===== src/rtl/assert_event_log.sv =====
// Assertion-failure event log: FIFO of {id, data, timestamp} with drop counter.
// Optional cycle timestamps enabled by defining ASSERT_EVENT_LOG_TIMESTAMP_EN.
module assert_event_log #(
    parameter int DEPTH  = 8,
    parameter int ID_W   = 8,
    parameter int DATA_W = 32
) (
    input  logic              clk,
    input  logic              rst,
    input  logic              chk_valid,
    input  logic [ID_W-1:0]   chk_id,
    input  logic [DATA_W-1:0] chk_data,
    output logic              rd_valid,
    input  logic              rd_ready,
    output logic [ID_W-1:0]   rd_id,
    output logic [DATA_W-1:0] rd_data,
    output logic [31:0]       rd_ts,
    output logic [15:0]       drop_cnt,
    output logic              halt,
    output logic [ID_W-1:0]   first_id
);

    localparam int AW = $clog2(DEPTH);
    localparam logic [AW:0] PTR_ONE = 1;

    logic [AW:0]       wr_ptr_q, wr_ptr_d;
    logic [AW:0]       rd_ptr_q, rd_ptr_d;
    logic [15:0]       drop_q, drop_d;
    logic              halt_q, halt_d;
    logic [ID_W-1:0]   first_q, first_d;

    logic [ID_W-1:0]   id_mem_q   [DEPTH];
    logic [DATA_W-1:0] data_mem_q [DEPTH];

    logic empty, full, push, pop, drop;

    assign empty = (wr_ptr_q == rd_ptr_q);
    assign full  = (wr_ptr_q[AW] != rd_ptr_q[AW]) &&
                   (wr_ptr_q[AW-1:0] == rd_ptr_q[AW-1:0]);

    // Handshake decode; a pop frees a slot for a same-cycle push when full
    always_comb begin
        pop      = !rst && !empty && rd_ready;
        push     = !rst && chk_valid && (!full || pop);
        drop     = !rst && chk_valid && full && !pop;
        wr_ptr_d = push ? wr_ptr_q + PTR_ONE : wr_ptr_q;
        rd_ptr_d = pop  ? rd_ptr_q + PTR_ONE : rd_ptr_q;
        drop_d   = drop_q;
        if (drop && drop_q != 16'hFFFF) begin
            drop_d = drop_q + 16'd1;
        end
        halt_d  = halt_q;
        first_d = first_q;
        if (chk_valid && !halt_q) begin
            halt_d  = 1'b1;
            first_d = chk_id;
        end
    end

    // Control state with synchronous reset
    always_ff @(posedge clk) begin
        if (rst) begin
            wr_ptr_q <= '0;
            rd_ptr_q <= '0;
            drop_q   <= '0;
            halt_q   <= 1'b0;
            first_q  <= '0;
        end else begin
            wr_ptr_q <= wr_ptr_d;
            rd_ptr_q <= rd_ptr_d;
            drop_q   <= drop_d;
            halt_q   <= halt_d;
            first_q  <= first_d;
        end
    end

    // Entry storage; contents are masked at the output when empty
    always_ff @(posedge clk) begin
        if (push) begin
            id_mem_q[wr_ptr_q[AW-1:0]]   <= chk_id;
            data_mem_q[wr_ptr_q[AW-1:0]] <= chk_data;
        end
    end

`ifdef ASSERT_EVENT_LOG_TIMESTAMP_EN
    logic [31:0] cnt_q;
    logic [31:0] ts_mem_q [DEPTH];

    // Free-running cycle counter, zero on the first cycle after reset
    always_ff @(posedge clk) begin
        if (rst) begin
            cnt_q <= '0;
        end else begin
            cnt_q <= cnt_q + 32'd1;
        end
    end

    // Timestamp storage alongside the entry
    always_ff @(posedge clk) begin
        if (push) begin
            ts_mem_q[wr_ptr_q[AW-1:0]] <= cnt_q;
        end
    end

    assign rd_ts = rd_valid ? ts_mem_q[rd_ptr_q[AW-1:0]] : '0;
`else
    assign rd_ts = '0;
`endif

    assign rd_valid = !empty;
    assign rd_id    = rd_valid ? id_mem_q[rd_ptr_q[AW-1:0]] : '0;
    assign rd_data  = rd_valid ? data_mem_q[rd_ptr_q[AW-1:0]] : '0;
    assign drop_cnt = drop_q;
    assign halt     = halt_q;
    assign first_id = first_q;

endmodule


===== config.mk =====
export PLATFORM = ihp-sg13g2
export DESIGN_NAME = assert_event_log
export DESIGN_NICKNAME = d
export VERILOG_FILES = /design/src/rtl/assert_event_log.sv
export SDC_FILE = /design/constraint.sdc
export NUM_CORES = 1
export LEC_CHECK = 0
export BUFFER_PORTS_ARGS = -buffer_cell sg13g2_buf_2
export CORE_MARGIN = 17
export CORE_UTILIZATION = 35
export DETAILED_ROUTE_END_ITERATION = 10
export HOLD_SLACK_MARGIN = 0.06
export SKIP_LAST_GASP = 1
export SYNTH_ARGS = -nofsm -noshare
export SYNTH_HDL_FRONTEND = slang
export SYNTH_SLANG_ARGS = --single-unit
export TNS_END_PERCENT = 1

===== constraint.sdc =====
create_clock -name clk -period 2 [get_ports clk]
set_clock_uncertainty 0.15 [all_clocks]
set_input_delay 0.1 -clock clk [delete_from_list [all_inputs] [get_ports clk]]
set_output_delay 0.1 -clock clk [all_outputs]
set_load 0.03 [all_outputs]

Word-level counts from Yosys, hierarchy flattened
Memories as Yosys holds them, arrays and structs flattened. A register that Yosys moved wholly into a read port is not among the register bits.
Cells that the tools add are included.
- bits in registers: 33
- memories: 2
- RAM bits: 320
- word-level logic and storage cells: 37
- output and inout bits: 98
- add/sub/neg operators: 3
- muxes and demuxes: 8
- eq/ne operators: 4
- reductions and logical operators: 15
- memory list (memory ; words ; width ; read ports ; clocked after Yosys merged registers in ; wr ports ; line ; text):
    data_mem_q ; 8 ; 32 ; 1 ; 1 ; 1 ; 33 ; logic [DATA_W-1:0] data_mem_q [DEPTH];
    id_mem_q ; 8 ; 8 ; 1 ; 1 ; 1 ; 32 ; logic [ID_W-1:0] id_mem_q [DEPTH];
- operators by type and width (operator ; number):
    32-bit two-way mux ; 1
    16-bit by 1-bit adder with 16-bit output, second input constant ; 1
    16-bit inequality test, second input constant ; 1
    3-bit two-way mux ; 4
    1-bit logical AND ; 9
    4-bit by 1-bit adder with 4-bit output, second input constant ; 2
    8-bit two-way mux ; 1
    1-bit logical NOT ; 5
    4-bit equality test ; 1
    3-bit equality test ; 1
    1-bit two-way mux ; 2
    1-bit logical OR ; 1
    1-bit inequality test ; 1

Depth between registers and ports, before layout
Gate-level depths: netlist of the first run.
- word-level depth: 8
- gate-level depth with buffers: 9
- mapped depth without buffers: 5

Least setup slack after synthesis of the first run
OpenSTA, ideal clock, no wires.
- kind: register -> register
- start: reg wr_ptr_q[0]
- end: mem id_mem_q[5][0]
- cell stages (with the launch flop): 9
- setup slack: 0.461 ns
- clock period less this slack: 1.539 ns
- data arrival time: 1.267 ns
- data required time: 1.728 ns
- buffers on the path: 3
- cells stage by stage: dfrbpq_1 -> buf_16 -> xnor2_1 -> nand3_1 -> buf_4 -> o21ai_1 -> nor4_2 -> buf_8 -> mux2_1
- cells in the longest elaborated chain, start to end: 8
- elaborated cells between the ends (all ways): 11
- those cells by class: eq/ne (2); mux (2); reduce/logical (7)
- ends and longest elaborated chain (element ; line ; text):
    start, declared ; 26 ; logic [AW:0] wr_ptr_q, wr_ptr_d;
    start signal, assigned ; 69 ; wr_ptr_q <= wr_ptr_d;
    4-bit equality test ; 37 ; assign empty = (wr_ptr_q == rd_ptr_q);
    1-bit logical NOT ; 43 ; pop = !rst && !empty && rd_ready;
    1-bit logical AND (2 in series) ; 43 ;
    1-bit logical OR ; 44 ; push = !rst && chk_valid && (!full || pop);
    1-bit logical AND ; 44 ;
    1-bit two-way mux ; 79 ; if (push) begin
    1-bit two-way mux (not written as such) ; 80 ; id_mem_q[wr_ptr_q[AW-1:0]] <= chk_id;
    end, declared ; 32 ;
Parallel ways exist; a longest one is shown, timed or not.

Worst setup path in the final report of the first run
- start: reg wr_ptr_q[0]
- end: mem data_mem_q[1][16]
- cells in the longest elaborated chain, start to end: 8
- elaborated cells between the ends (all ways): 11
- those cells by class: eq/ne (2); mux (2); reduce/logical (7)
- ends and longest elaborated chain (element ; line ; text):
    4-bit equality test ; 37 ;
    1-bit logical NOT ; 43 ;
    1-bit logical AND (2 in series) ; 43 ;
    1-bit logical OR ; 44 ;
    1-bit logical AND ; 44 ;
    1-bit two-way mux ; 79 ;
    1-bit two-way mux (not written as such) ; 81 ; data_mem_q[wr_ptr_q[AW-1:0]] <= chk_data;
    end, declared ; 33 ;
Parallel ways exist; a longest one is shown, timed or not.

==> metrics, run 1 <==
yosys warns=1; Post-CTS Setup Bufs=0; critical setup path kind=flip-flop to flip-flop; number of max-fanout violations in the final report=0; R2R setup slack=around 0.16 ns; clock buffer depth=3; routed len/inst=30.4 µm; predominant post-synthesis flop cell=dfrbpq_1; Iter 0 DRT Violations=about 370; GRT overflow=0; max_slew headroom=between 80 and 90%; CTS tree=done; Leakage Power=roughly 3300 nW; most frequent cell after synthesis=dfrbpq_1; clock sinks=about 360; final hold violations=0; fin nets=1,811; Final Worst Setup Slack=0.157 ns; RSZ-0062 raised after global routing=no; ant diodes=0; antenna violations before repair=0; Final Util=43.5%; Synth area leaders=dfrbpq_1 57%, mux2_1 19%, mux4_1 10%; Crit. End Element=flip-flop; final cell count without fillers=between 1.5k and 2k; # DRC=0; global routing usage on Metal2=15.5%; Die Ht=between 300 and 400 µm; Slowest-stage cell, CP=dfrbpq_1; reg2reg start=wr_ptr_q[0]; area delta synth->final=22.4%; critical path arrival=between 1.5 and 2 ns; power per cell area=559 nW/µm²; CP Cell Sequence=xnor2_1 > nand3_1 > o21ai_1 > nand3b_1 > buf_1 > buf_2 > mux2_1; pin count of the biggest net entering global routing=9; WL final=53.7 mm; Area after DPL=roughly 34,000 µm²; run status=finished clean; commonest cells in the synthesized netlist=356 x dfrbpq_1, 325 x mux2_1, 119 x buf_1; vias per cell=approximately 5.5; Post-Syn Area=between 30,000 and 40,000 µm²; hold worst-path end=first_id[2]; Hold Slack=~0.14 ns; dpl cells=1,666; post-synth top area cell=dfrbpq_1; R2R Path End=data_mem_q[1][16]; Tap Count=0; All-Layer GR Usage=roughly 6.5%; Hold Crit Depth=2; register bit total from synthesis=approximately 360; Root Driver=buf_16; Hold Crit Class=flip-flop to flip-flop; final setup violating endpoints=0; Max FO, Critical Path=8; Die Footprint=108,000 µm²; worst r2r path cells=7; total power=20.9 mW; max-slew violations=0; clock slew seen by the registers of the worst setup and hold paths=around 0.020 ns; Netlist cell types=30; IO buf count=109; GR Metal3 Demand/Resource=approximately 11%; layout cell share with drive strength beyond 1=between 10% and 20%; part of the cycle the worst path needs=a little over 90%; chip width=roughly 330 µm; register area share after synthesis=between 50% and 60%; Clock Latency Late Sink=~0.28 ns; IO Pins=~140; Yosys top cell area share=between 50% and 60%; Slew @ Worst Pin=between 0.3 and 0.4 ns; Vias=between 9k and 10k; H-tree depth=3; number of global-route vias before repair=11.1k; first-pass GRT wire length=slightly above 80 mm; Synth Instances=~1.2k; GR Util Metal4=0%; final instance area=approximately 37,000 µm²; GP Congestion=about 0.48; Starting Density=35.5%; Routed Antenna Nets=0; worst min-delay path startpoint=first_id[2]; Period minus WS final=roughly 1.8 ns; max capacitance violation total=0; CP max stage delay=approximately 0.27 ns; CTS Buf Count=54; Initial DRT Pass Iterations=4; # fillers=just under 5k; dpl ws=about 0.16 ns; Sum Neg Setup Slack=0 ns; core footprint=85,800 µm²; row count=just under 80; Syn Area/Cell=25.4 µm²; Fmax=roughly 540 MHz; Max VDD drop=7.08 mV; critical path data required time=roughly 2.0 ns; Most Crowded Layer GR=Metal2; DP HPWL=slightly below 40 mm; CP startpoint kind=flip-flop
-- state kept, by name, summed over array words and instances (netlist names), named ones only --
signal,flops
data_mem_q,256
wr_ptr_q,4
drop_cnt,16
halt,1
rd_ptr_q,4
first_id,8
id_mem_q,64
-- where the power goes --
part	total, mW	switching (mW)	internal [mW]
Clock	6.29	2.14	4.15
Sequential	11.6	0.413	11.2
Combinational	2.94	1.36	1.58
Total	20.9	3.92	16.9
-- routing by layer --
layer	vias up	routed length (µm)
Metal1	5355	-
Metal4	0	147
Metal3	35	24700
Metal5	-	0
Metal2	4385	28900
-- critical path, delay by kind of cell (launching register included) --
| family | cells | cell delay [ns] |
|---|---|---|
| buffers and inverters | 2 | 0.33 |
| xor gates and xnor gates | 1 | 0.18 |
| AOI/OAI and AO/OA | 1 | 0.24 |
| and+or+nand+nor | 2 | 0.37 |
| muxes | 1 | 0.19 |
| DFF | 1 | 0.27 |
-- timing repair --
| action | CTS | global route |
|---|---|---|
| endpoints found under the hold margin | 334 | 0 |
| endpoints found under the setup margin | 0 | 10 |
| hold buffers | 45 | 0 |
| resized for setup | 0 | 2 |
-- cell type report --
type,instances,area [µm²],area share (%)
sequential,356,17400,46.7
multi-input combinational,670,11400,30.5
timing repair buffer,287,3020,8.10
tie,388,2820,7.54
clock buffer,57,2590,6.93
inverter,10,54.4,0.146
clock inverter,1,10.9,0.0292
-- how the worst max path moves through the flow --
stage                           start                end  slack (ns)  cells past startpoint
after floorplan           wr_ptr_q[0]     id_mem_q[5][0]        0.46                      8
after global placement    wr_ptr_q[0]  data_mem_q[1][10]        0.20                      7
after detailed placement  wr_ptr_q[0]  data_mem_q[1][16]        0.16                      7
after CTS                   flip-flop         rd_data[6]        0.06                      6
after global routing      wr_ptr_q[0]        rd_data[17]      0.0009                      6
final                     wr_ptr_q[0]  data_mem_q[1][16]        0.16                      7
-- kinds of logic (layout without fill, tap and decap cells) --
family | count (synthesis) | after routing | synth area share, %
AOI/OAI and AO/OA | 68 | 68 | 2.02
xor gates and xnor gates | 13 | 13 | 0.619
buffers and inverters | 170 | 355 | 5.36
DFF | 356 | 356 | 57.2
muxes | 405 | 405 | 29.3
other | 2 | 388 | 0.0476
and+or+nand+nor | 184 | 184 | 5.40
-- cells in the final DEF (no fill, tap or decap), drive strengths merged, types with 5 or more instances in the layout --
master / instances
nand2b: 43
inv: 11
dfrbpq: 356
buf: 299
nand3: 8
nor4: 5
nor2b: 6
tielo: 32
nor2: 26
xnor2: 11
a21oi: 58
nand3b: 7
nand2: 61
o21ai: 10
nor3: 9
mux4: 80
dlygate4sd3: 45
tiehi: 356
nand4: 6
mux2: 325
and4: 5
Power figures use the tool's default switching activity.
==> run 2: changes to the inputs <==
Settings changed: ABC_AREA from default to 1.
==> metrics, run 2 <==
H-tree depth=3 (unchanged); GRT overflow=0 (unchanged); Slowest-stage cell, CP=dfrbpq_2; CP delay by family, top=buffers and inverters; Final Util=44.7% (+1.2 points); # DRC=0 (unchanged); Period minus WS final=1.88 ns (+0.0360 ns); Max FO, Critical Path=8 (unchanged); Die Ht=329 µm (about the same); Bufs and invs on worst path=4 (+2); Sum Neg Setup Slack=0 ns (unchanged); DP HPWL=46.4 mm (+17%); Synth area leaders=dfrbpq_1 57%, o21ai_1 15%, nand2_1 8.3%; most frequent cells in the layout=492 x o21ai_1, 356 x tiehi, 355 x dfrbpq_1; final cell count without fillers=2,582 (+46%); clock slew seen by the registers of the worst setup and hold paths=0.02 ns (about the same); critical path data required time=1.75 ns (-0.26 ns); antenna violations before repair=0 (unchanged); predominant post-synthesis flop cell=dfrbpq_1; Initial DRT Pass Iterations=4 (unchanged); max FFs per register=256 (unchanged); Root Driver=buf_16; area delta synth->final=25.6%; critical setup path kind=flip-flop to output pin; final setup violating endpoints=0 (unchanged); worst r2r path cells=10 (+3); hold worst-path end=data_mem_q[5][22]; Final Worst Setup Slack=0.121 ns (-0.0360 ns); Routed Antenna Nets=0 (unchanged); final hold violations=0 (unchanged); GP Congestion=0.532 (+12%); Tap Count=0 (unchanged); layout cell share with drive strength beyond 1=8.52% (-4.3 points); Starting Density=35.6% (+0.055 points); Area after DPL=35,000 µm² (+2.9%); Iter 0 DRT Violations=628 (+72%); Yosys top cell area share=57.1% (-0.086 points); Leakage Power=3160 nW (-4.0%); row count=77 (unchanged); CP Cell Sequence=buf_2 > buf_1 > buf_1 > nor2_1 > o21ai_1 > o21ai_1 > a21oi_1 > buf_2; run status=finished clean; Crit. End Element=output pin; max-slew violations=0 (unchanged); max_slew headroom=85.3% (-1.6 points); routed len/inst=23.7 µm (-22%); dpl ws=0.169 ns (+0.00745 ns); area of the multi-input gates=10,900 µm² (-4.0%); yosys warns=1 (unchanged); leading cell type in the layout, fill and taps excluded=o21ai_1; Max VDD drop=11.0 mV (+55%); Post-Syn Area=30,500 µm² (+0.15%); total power=18.3 mW (-12%); Vias=14.1k (+44%); Clock Latency Late Sink=0.28 ns (about the same); R2R setup slack=0.17 ns (about the same); vias per cell=5.45 (-1.3%); post-synth top area cell=dfrbpq_1; part of the cycle the worst path needs=94.0% (+1.8 points); net switching power figure=3.17 mW (-19%); Synth Instances=1,907 (+59%); pin count of the biggest net entering global routing=9 (unchanged); Hold Crit Depth=2 (unchanged); number of global-route vias before repair=14.4k (+30%); clock buffer depth=3 (unchanged); core footprint=85,800 µm² (unchanged); sequential power share=58.3% (+2.6 points); Fmax=532 MHz (-1.9%); Hold Crit Class=flip-flop to flip-flop; chip width=329 µm (about the same); dpl cells=2,477 (+49%); IO buf count=109 (unchanged); ant diodes=0 (unchanged); commonest cells in the synthesized netlist=492 x o21ai_1, 356 x dfrbpq_1, 348 x nand2_1; Comb pwr share=7.4% (-6.7 points); clock sinks=356 (unchanged); Syn Area/Cell=16.0 µm² (-37%); max capacitance violation total=0 (unchanged); most frequent cell after synthesis=o21ai_1; register bit total from synthesis=356 (unchanged); Hold Slack=0.134 ns (-0.0102 ns); Netlist cell types=26 (-13%); power per cell area=477 nW/µm² (-15%); WL final=61.1 mm (+14%); power share of the clock group=34.3% (+4.1 points); RSZ-0062 raised after global routing=yes; CTS Buf Count=54 (unchanged); final instance area=38,300 µm² (+2.7%); critical path arrival=1.63 ns (-0.22 ns); register area share after synthesis=57.1% (-0.086 points); CTS tree=done; Sw Ratio=17.3% (-1.5 points); Slew @ Worst Pin=0.369 ns (+0.0400 ns); reg2reg start=drop_cnt[0]; R2R Path End=drop_cnt[4]; number of max-fanout violations in the final report=0 (unchanged); worst min-delay path startpoint=data_mem_q[5][22]; fin nets=2,624 (+45%); All-Layer GR Usage=7.27% (+0.76 points); CP max stage delay=0.24 ns (-0.03 ns); CP startpoint kind=flip-flop; Die Footprint=108,000 µm² (+0.14%); Cell Int Power=15.1 mW (-11%); IO Pins=142 (unchanged); first-pass GRT wire length=95.0 mm (+16%); # fillers=5,192 (+7.0%); Reg area=17,400 µm² (unchanged)
==> run 2: layout make-up <==
type                    instances  area share [%]
tie cells                     388            7.34
inverters                     145            2.06
multi-input cells            1230            28.5
clock buffers                  57            6.74
flip-flops and latches        356            45.5
clock inverters                 1          0.0284
repair buffers                405            9.80
==> run 2: worst max path at each step <==
stage                start           to  slack [ns]  cells past startpoint
3_3_place_gp     flip-flop  rd_data[27]        0.17                      8
6_report         flip-flop  rd_data[12]        0.12                      8
5_1_grt          flip-flop  rd_data[12]       -0.04                      8
3_5_place_dp     flip-flop  rd_data[27]        0.17                      8
2_1_floorplan  drop_cnt[0]  drop_cnt[5]        0.47                     10
4_1_cts          flip-flop  rd_data[12]       -0.01                     10
==> run 2: power groups by stage <==
stage / logic, mW / registers, mW / clock network (mW)
after detailed placement: 1.27 / 10.7 / 0
after floorplan: 0.894 / 10.7 / 0
after CTS: 1.33 / 10.7 / 6.35
after global routing: 1.51 / 10.7 / 6.60
final: 1.35 / 10.7 / 6.28
after global placement: 1.24 / 10.7 / 0
==> run 2: timing repair <==
item / CTS / global route
gates resized for setup: 3 / 11
pin swaps: 0 / 1
hold endpoints to repair: 286 / 0
setup buffers: 0 / 4
hold buffers: 43 / 0
endpoints found under the setup margin: 23 / 36
==> run 2: kinds of logic after synthesis <==
group	after synthesis	synth area share, %
xor gates and xnor gates	10	0.475
AOI/OAI and AO/OA	675	20.3
muxes	40	2.38
buffers and inverters	319	7.03
DFF	356	57.1
and+or+nand+nor	505	12.7
other	2	0.0475
==> run 2: layer usage <==
metal	up-vias	global-route usage [%]	wire [µm]
Metal3	157	12.2	27500
Metal4	0	0.0274	689
Metal1	7575	-	-
Metal2	6351	17.3	32900
Metal5	-	0	0
==> run 2: worst min-delay path, delay by kind of cell, from the launching register on <==
| family | cells | cell delay [ns] |
|---|---|---|
| AO/OA/AOI/OAI | 1 | 0.04 |
| AND/OR/NAND/NOR | 1 | 0.04 |
| flip-flops | 1 | 0.17 |
